[config.mk]
export PLATFORM = ihp-sg13g2
export DESIGN_NAME = spi_burst_fsm
export DESIGN_NICKNAME = d
export VERILOG_FILES = /design/src/rtl/spi_burst_fsm.sv
export SDC_FILE = /design/constraint.sdc
export NUM_CORES = 1
export LEC_CHECK = 0
export BUFFER_PORTS_ARGS = -buffer_cell sg13g2_buf_2
export CELL_PAD_IN_SITES_DETAIL_PLACEMENT = 0
export CELL_PAD_IN_SITES_GLOBAL_PLACEMENT = 1
export CORE_AREA = 18 18 81 84
export CTS_CLUSTER_DIAMETER = 150
export CTS_CLUSTER_SIZE = 6
export DETAILED_ROUTE_END_ITERATION = 10
export DIE_AREA = 0 0 99 102
export PLACE_DENSITY = 0.75
export REMOVE_ABC_BUFFERS = 1
export SETUP_SLACK_MARGIN = 0.02
export SLEW_MARGIN = 20
export SYNTH_ARGS = -nofsm -noshare
export SYNTH_HDL_FRONTEND = slang
export SYNTH_SLANG_ARGS = --single-unit
[constraint.sdc]
create_clock -name clk -period 1.35 [get_ports clk]
set_clock_uncertainty 0.15 [all_clocks]
set_input_delay 0.27 -clock clk [delete_from_list [all_inputs] [get_ports clk]]
set_output_delay 0.27 -clock clk [all_outputs]
set_load 0.02 [all_outputs]
[src/rtl/spi_burst_fsm.sv]
// Purpose     : SPI slave register-file control FSM; decodes an ADDR_BITS+rw header per
//               chip-select frame, then runs single or auto-incrementing burst reads/writes.
// Latency     : registered outputs decoded from next state; a word ends one clk after its last sclk_pos.
// Backpressure: none; the SPI master owns the pace, and cs high aborts any state at once.
// Ports:
//   clk, reset_n      system clock, asynchronous active-low reset
//   cs                synchronised chip select, active low
//   sclk_pos          one-clk pulse per SCLK rising edge
//   rw                header rw bit from the shift register (1 = read), sampled in LATCH
//   sr_we, dm_we      shift-register parallel load / data-memory write strobes
//   addr_we, addr_inc address latch load / increment strobes
//   miso_en, busy     MISO drive enable, FSM not idle
module spi_burst_fsm #(
    parameter int ADDR_BITS = 7,
    parameter int DATA_BITS = 8,
    parameter int RD_LAT    = 1,
    parameter int BURST_EN  = 1,
    parameter int MAX_BURST = 0
) (
    input  logic clk,
    input  logic reset_n,
    input  logic cs,
    input  logic sclk_pos,
    input  logic rw,
    output logic sr_we,
    output logic dm_we,
    output logic addr_we,
    output logic addr_inc,
    output logic miso_en,
    output logic busy
);

    localparam int HDR    = ADDR_BITS + 1;
    localparam int BC_MAX = (HDR > DATA_BITS) ? HDR : DATA_BITS;
    localparam int BC_W   = $clog2(BC_MAX + 1);
    localparam int WC_W   = (MAX_BURST > 0) ? $clog2(MAX_BURST + 1) : 1;

    localparam logic [BC_W-1:0] HDR_CNT  = BC_W'(HDR);
    localparam logic [BC_W-1:0] DATA_CNT = BC_W'(DATA_BITS);
    localparam logic [1:0]      LAT_LAST = (RD_LAT > 0) ? 2'(RD_LAT - 1) : 2'd0;
    // Word count value at which the word now finishing is the last allowed one.
    localparam logic [WC_W-1:0] LAST_WC  = (MAX_BURST > 0) ? WC_W'(MAX_BURST - 1) : '0;

    typedef enum logic [3:0] {
        S_IDLE,
        S_HDR,
        S_LATCH,
        S_RD_WAIT,
        S_RD_LOAD,
        S_RD_SHIFT,
        S_WR_SHIFT,
        S_WR_COMMIT,
        S_DONE
    } state_t;

    // With zero read latency the wait state is skipped entirely.
    localparam state_t RD_FIRST = (RD_LAT == 0) ? S_RD_LOAD : S_RD_WAIT;

    state_t          state, state_nxt;
    logic [BC_W-1:0] bcnt, bcnt_nxt;
    logic [WC_W-1:0] wcnt, wcnt_nxt;
    logic [1:0]      lat, lat_nxt;
    logic            inc_nxt;
    logic            count_en;
    logic            burst_ok;

    always_comb begin
        state_nxt = state;
        bcnt_nxt  = bcnt;
        wcnt_nxt  = wcnt;
        lat_nxt   = lat;
        inc_nxt   = 1'b0;
        count_en  = sclk_pos && ((state == S_HDR) || (state == S_RD_WAIT) ||
                                 (state == S_RD_LOAD) || (state == S_RD_SHIFT) ||
                                 (state == S_WR_SHIFT));
        burst_ok  = (BURST_EN != 0) && !((MAX_BURST != 0) && (wcnt == LAST_WC));

        if (cs) begin
            // Deselect wins over everything, including a coincident sclk_pos.
            state_nxt = S_IDLE;
            bcnt_nxt  = '0;
            wcnt_nxt  = '0;
            lat_nxt   = '0;
        end else begin
            if (count_en) begin
                bcnt_nxt = bcnt + BC_W'(1);
            end
            case (state)
                S_IDLE: begin
                    state_nxt = S_HDR;
                    bcnt_nxt  = '0;
                    wcnt_nxt  = '0;
                end
                S_HDR: begin
                    if (bcnt == HDR_CNT) begin
                        state_nxt = S_LATCH;
                        bcnt_nxt  = '0;
                    end
                end
                S_LATCH: begin
                    state_nxt = rw ? RD_FIRST : S_WR_SHIFT;
                    lat_nxt   = '0;
                end
                S_RD_WAIT: begin
                    if (lat == LAT_LAST) begin
                        state_nxt = S_RD_LOAD;
                    end else begin
                        lat_nxt = lat + 2'd1;
                    end
                end
                S_RD_LOAD: begin
                    state_nxt = S_RD_SHIFT;
                end
                S_RD_SHIFT: begin
                    if (bcnt == DATA_CNT) begin
                        bcnt_nxt = '0;
                        wcnt_nxt = wcnt + WC_W'(1);
                        if (burst_ok) begin
                            state_nxt = RD_FIRST;
                            lat_nxt   = '0;
                            inc_nxt   = 1'b1;
                        end else begin
                            state_nxt = S_DONE;
                        end
                    end
                end
                S_WR_SHIFT: begin
                    if (bcnt == DATA_CNT) begin
                        state_nxt = S_WR_COMMIT;
                        bcnt_nxt  = '0;
                        wcnt_nxt  = wcnt + WC_W'(1);
                        inc_nxt   = burst_ok;
                    end
                end
                S_WR_COMMIT: begin
                    // addr_inc was raised on entry exactly when another word may follow.
                    state_nxt = addr_inc ? S_WR_SHIFT : S_DONE;
                end
                S_DONE: begin
                    state_nxt = S_DONE;
                end
                default: begin
                    state_nxt = S_IDLE;
                end
            endcase
        end
    end

    always_ff @(posedge clk or negedge reset_n) begin
        if (!reset_n) begin
            state    <= S_IDLE;
            bcnt     <= '0;
            wcnt     <= '0;
            lat      <= '0;
            sr_we    <= 1'b0;
            dm_we    <= 1'b0;
            addr_we  <= 1'b0;
            addr_inc <= 1'b0;
            miso_en  <= 1'b0;
            busy     <= 1'b0;
        end else begin
            state    <= state_nxt;
            bcnt     <= bcnt_nxt;
            wcnt     <= wcnt_nxt;
            lat      <= lat_nxt;
            sr_we    <= (state_nxt == S_RD_LOAD);
            dm_we    <= (state_nxt == S_WR_COMMIT);
            addr_we  <= (state_nxt == S_LATCH);
            addr_inc <= inc_nxt;
            miso_en  <= (state_nxt == S_RD_SHIFT);
            busy     <= (state_nxt != S_IDLE);
        end
    end

endmodule

== Yosys cells after proc, flatten, opt, wreduce, memory -nomap -nowiden ==
Index checks and enable logic that the tools add are counted.
Storage, ports and cells
  register bits after elaboration: 16
  input bits: 5
  word-level logic and storage cells: 57
Cells by class
  $add $sub $neg: 2
  equality and inequality tests: 15
  muxes and demuxes: 19
  reductions and logical operators: 12
Operators with widths (number)
  two-way mux 4 bit: 9
  case mux 4 bit (9 select lines): 1
  == test 4 x 3 -> 1 bit (second input constant): 7
  == test 4 x 2 -> 1 bit (second input constant): 3
  == test 4 bit (second input constant): 2
  case mux 4 bit (2 select lines): 1
  nonzero test 4 bit: 2
  two-way mux 2 bit: 3
  case mux 2 bit (3 select lines): 1
  adder 4 x 1 -> 4 bit (second input constant): 1
  == test 4 x 1 -> 1 bit (second input constant): 1
  zero test 4 bit: 1
  logical OR 1 bit: 4
  two-way mux 1 bit: 3
  two-way mux 3 bit: 1
  != test 3 x 2 -> 1 bit (second input constant): 1
  != test 3 bit (second input constant): 1
  AND reduction 3 bit: 1
  OR reduction 3 bit: 1
  adder 2 x 1 -> 2 bit (second input constant): 1
  zero test 2 bit: 1
  OR reduction 2 bit: 1
  logical AND 1 bit: 1

== Longest topological paths before layout ==
  depth in word-level cells: 10
  mapped depth: 6
  mapped depth without buffers: 5

== Worst setup path after synthesis ==
OpenSTA, ideal clock, no wires.
  path type: register to register
  start: reg bcnt[0]
  end: reg addr_we
  setup time: 0.118 ns
  data arrival time: 0.876 ns
  data required time: 1.082 ns
  setup slack: 0.207 ns
  stages on the path, launching flop included: 6
  path buffers: 0
  clock period less this slack: 1.143 ns
  cell sequence: dfrbpq_1 -> or2_1 -> or3_1 -> a221oi_1 -> or2_2 -> and3_1
Between the ends
  word-level cells in the longest chain between the ends: 5
Ends and longest elaborated chain
  start, declared: line 60  | logic [BC_W-1:0] bcnt, bcnt_nxt;
  start signal, assigned: line 163  | bcnt <= bcnt_nxt;
  == test 4 bit *: line 95, 115, 128
  two-way mux 4 bit, on equally long branches: line 128, 115, 95
  case mux 4 bit (9 select lines) *: line 88  | case (state)
  two-way mux 4 bit *: line 78  | if (cs) begin
  == test 4 x 2 -> 1 bit *: line 168  | addr_we <= (state_nxt == S_LATCH);
  end signal, assigned: line 168
  end, declared: line 27  | output logic addr_we,
Mark *: on every way between the ends. The rest lies on a longest branch, timed or not.
A chain may end at the register's enable or synchronous reset.

== Worst setup path in the final report ==
  start: reg bcnt[1]
  end: reg addr_we
Same word-level chain as after synthesis.

==> impl_metrics.env <==
export IMPL_r2r_slack_ns=0.08
export IMPL_path_clk_slew_ns=0.04
export IMPL_overflow=0
export IMPL_hpwl_um=2160
export IMPL_cp_startpoint="bcnt[1]"
export IMPL_drtIter0Drc=45
export IMPL_stdcell_count=138
export IMPL_cp_common_cell="or2_1"
export IMPL_p_seq_share_pct=74.0
export IMPL_path_max_fanout=4
export IMPL_p_switching_uw=132
export IMPL_drv_fanout=0
export IMPL_r2r_cells=5
export IMPL_ys_seq_area_share_pct=46.2
export IMPL_cts_sinks=16
export IMPL_fmax_mhz=787
export IMPL_worst_setup_path_start_kind="flop"
export IMPL_drt_total_wl_um=2830
export IMPL_vias=829
export IMPL_wl_metal3_um=1360
export IMPL_fin_crit_sh_pct=94.1
export IMPL_detail_route_wl_per_cell_um=20.5
export IMPL_drt_metal2_wl_um=1400
export IMPL_synth_avg_cell_area_um2=16.5
export IMPL_cts_buffers_inserted=5
export IMPL_mostFrequentLayoutCell="buf_1"
export IMPL_slew_headroom_pct=90.7
export IMPL_r2r_end="addr_we"
export IMPL_finalCriticalPeriod_ns=1.27
export IMPL_ys_warn_count=1
export IMPL_clock_latency_ns=0.19
export IMPL_die_w_um=99
export IMPL_netlist_instances=103
export IMPL_crit_slowest_cell="a221oi_1"
export IMPL_h_tree_depth=2
export IMPL_power_frac_clock_pct=19.5
export IMPL_fp_row_count=17
export IMPL_ant_nets=0
export IMPL_numPortBuffers=10
export IMPL_die_area_mm2=0.0101
export IMPL_setup_viol=0
export IMPL_arrival_ns=1.19
export IMPL_required_ns=1.27
export IMPL_cellLeakagePower_uw=0.136
export IMPL_fin_tns_setup_ns=0
export IMPL_drive_gt1_share_pct=21.0
export IMPL_firstDrtPassIters=4
export IMPL_fp_dieH_um=102
export IMPL_start_util_pct=42.3
export IMPL_cap_violations=0
export IMPL_critPathMaxStageDelay_ns=0.24
export IMPL_synthesis_area_mm2=0.00170
export IMPL_metal4RoutedLength_um=62
export IMPL_fp_coreArea_mm2=0.00401
export IMPL_grt_pass1_vias=803
export IMPL_dp_cells=122
export IMPL_path_cells="or2_1, or2_1, a221oi_1, and2_1, and3_1"
export IMPL_status="finished clean"
export IMPL_hp_class="input port to flop"
export IMPL_tapCellCount=0
export IMPL_regToRegStartpoint="bcnt[1]"
export IMPL_power_frac_comb_pct=6.5
export IMPL_gp_congestion=0.455
export IMPL_hold_buffers=0
export IMPL_grt_pass1_wl_um=4510
export IMPL_worst_pin_slew_ns=0.234
export IMPL_final_nets=145
export IMPL_tritoncts="built"
export IMPL_clk_path_buf_depth=2
export IMPL_final_cell_mix="22 x buf_1, 18 x buf_2, 13 x dfrbpq_1"
export IMPL_rsz0062_at_grt="yes"
export IMPL_top_layer_used="Metal4"
export IMPL_antenna_found_initial=0
export IMPL_cts_root_buffer="buf_2"
export IMPL_drc=0
export IMPL_synth_cell_types=29
export IMPL_hold_viol=0
export IMPL_cp_end_kind="flop"
export IMPL_ir_drop_uv=3040
export IMPL_final_util_pct=48.6
export IMPL_p_int_uw=742
export IMPL_vias_per_cell=6.01
export IMPL_slew_violations=0
export IMPL_yosys_register_bits=16
export IMPL_grt_max_degree=9
export IMPL_grt_usage_pct=4.22
export IMPL_syn_to_final_growth_pct=14.9
export IMPL_path_class="flop to flop"
export IMPL_swShare_pct=15.1
export IMPL_ios=11
export IMPL_endpoint="addr_we"
export IMPL_pwr_density_cell_mw_per_mm2=449
export IMPL_antenna_cells=0
==> routing by layer <==
layer / vias up / GRT usage (%)
Metal3: 15 / 7.51
Metal2: 368 / 9.54
Metal1: 446 / -
Metal4: 0 / 0
Metal5: - / 0
==> cells in the mapped netlist <==
cell type,instances,area (um^2)
dfrbpq_1,16,784
and2_1,9,81.6
nor2_1,8,58.1
nor3_1,6,54.4
nor4_1,6,65.3
or2_1,6,54.4
a21oi_1,5,45.4
nor2b_1,5,45.4
nand2_1,4,29.0
o21ai_1,4,36.3
a221oi_1,3,43.5
buf_8,3,70.8
inv_1,3,16.3
nand2b_1,3,27.2
nand3_1,3,27.2
xnor2_1,3,43.5
a22oi_1,2,21.7
nand2b_2,2,29.0
nor3_2,2,32.7
and3_1,1,12.7
and4_1,1,14.5
buf_2,1,9.07
buf_4,1,14.5
mux2_1,1,18.1
nand3b_1,1,12.7
nand4_1,1,10.9
or2_2,1,10.9
or3_1,1,12.7
xor2_1,1,14.5
==> cell type report <==
cell class | instances | area, um^2
inverters | 3 | 16.3
multi-input cells | 79 | 820
fillers | 243 | 2060
clock buffers | 5 | 45.4
repair buffers | 35 | 278
flip-flops and latches | 16 | 789
==> power groups by stage <==
stage                     clock network (uW)  logic [uW]  registers [uW]
after global routing                     196        63.4             646
after detailed placement                   0        53.5             655
after floorplan                            0        23.8             659
final                                    171        57.1             647
after global placement                     0        52.9             655
after CTS                                176        53.4             646
==> kinds of logic (layout without fill, tap and decap cells) <==
logic type      count (synthesis)  after routing  synth area share, %
xor+xnor                        4              4                 3.42
flops                          16             16                 46.2
mux                             1              1                 1.07
buf+inv                         8             43                 6.52
simple gates                   60             60                 34.1
compound gates                 14             14                 8.66
==> worst min path at each step <==
| stage | cells past startpoint | endpoint | slack, ns | start |
|---|---|---|---|---|
| 3_5_place_dp | 2 | lat[0] | 0.17 | lat[0] |
| 5_1_grt | 2 | lat[0] | 0.07 | cs |
| 2_1_floorplan | 2 | lat[1] | 0.15 | lat[1] |
| 6_report | 2 | lat[0] | 0.09 | cs |
| 3_3_place_gp | 2 | lat[0] | 0.16 | lat[0] |
| 4_1_cts | 2 | lat[0] | 0.08 | cs |
==> critical path, delay by kind of cell, from the launching register on <==
| kind | cells | cell delay [ns] |
|---|---|---|
| DFF | 1 | 0.21 |
| and+or+nand+nor | 4 | 0.57 |
| AOI/OAI and AO/OA | 1 | 0.24 |
==> registers in the layout (all words and copies together) (netlist names) <==
signal / cells
lat: 2
miso_en: 1
sr_we: 1
state: 4
bcnt: 4
dm_we: 1
busy: 1
addr_we: 1
addr_inc: 1
==> through the flow <==
stage	hold WS (ns)	area, um^2	total power [uW]	setup slack [ns]
after floorplan	0.147	1600	682	0.170
after global placement	0.164	1800	708	0.0568
after detailed placement	0.170	1800	708	0.0621
after CTS	0.0796	1840	875	0.0367
after global routing	0.0664	1950	905	0.00609
final	0.0858	1950	874	0.0797
==> what timing repair did <==
item | CTS | global route
setup buffers | 0 | 11
endpoints found under the setup margin | 0 | 6
gates resized for setup | 0 | 7
(Power assumes the default switching activity.)
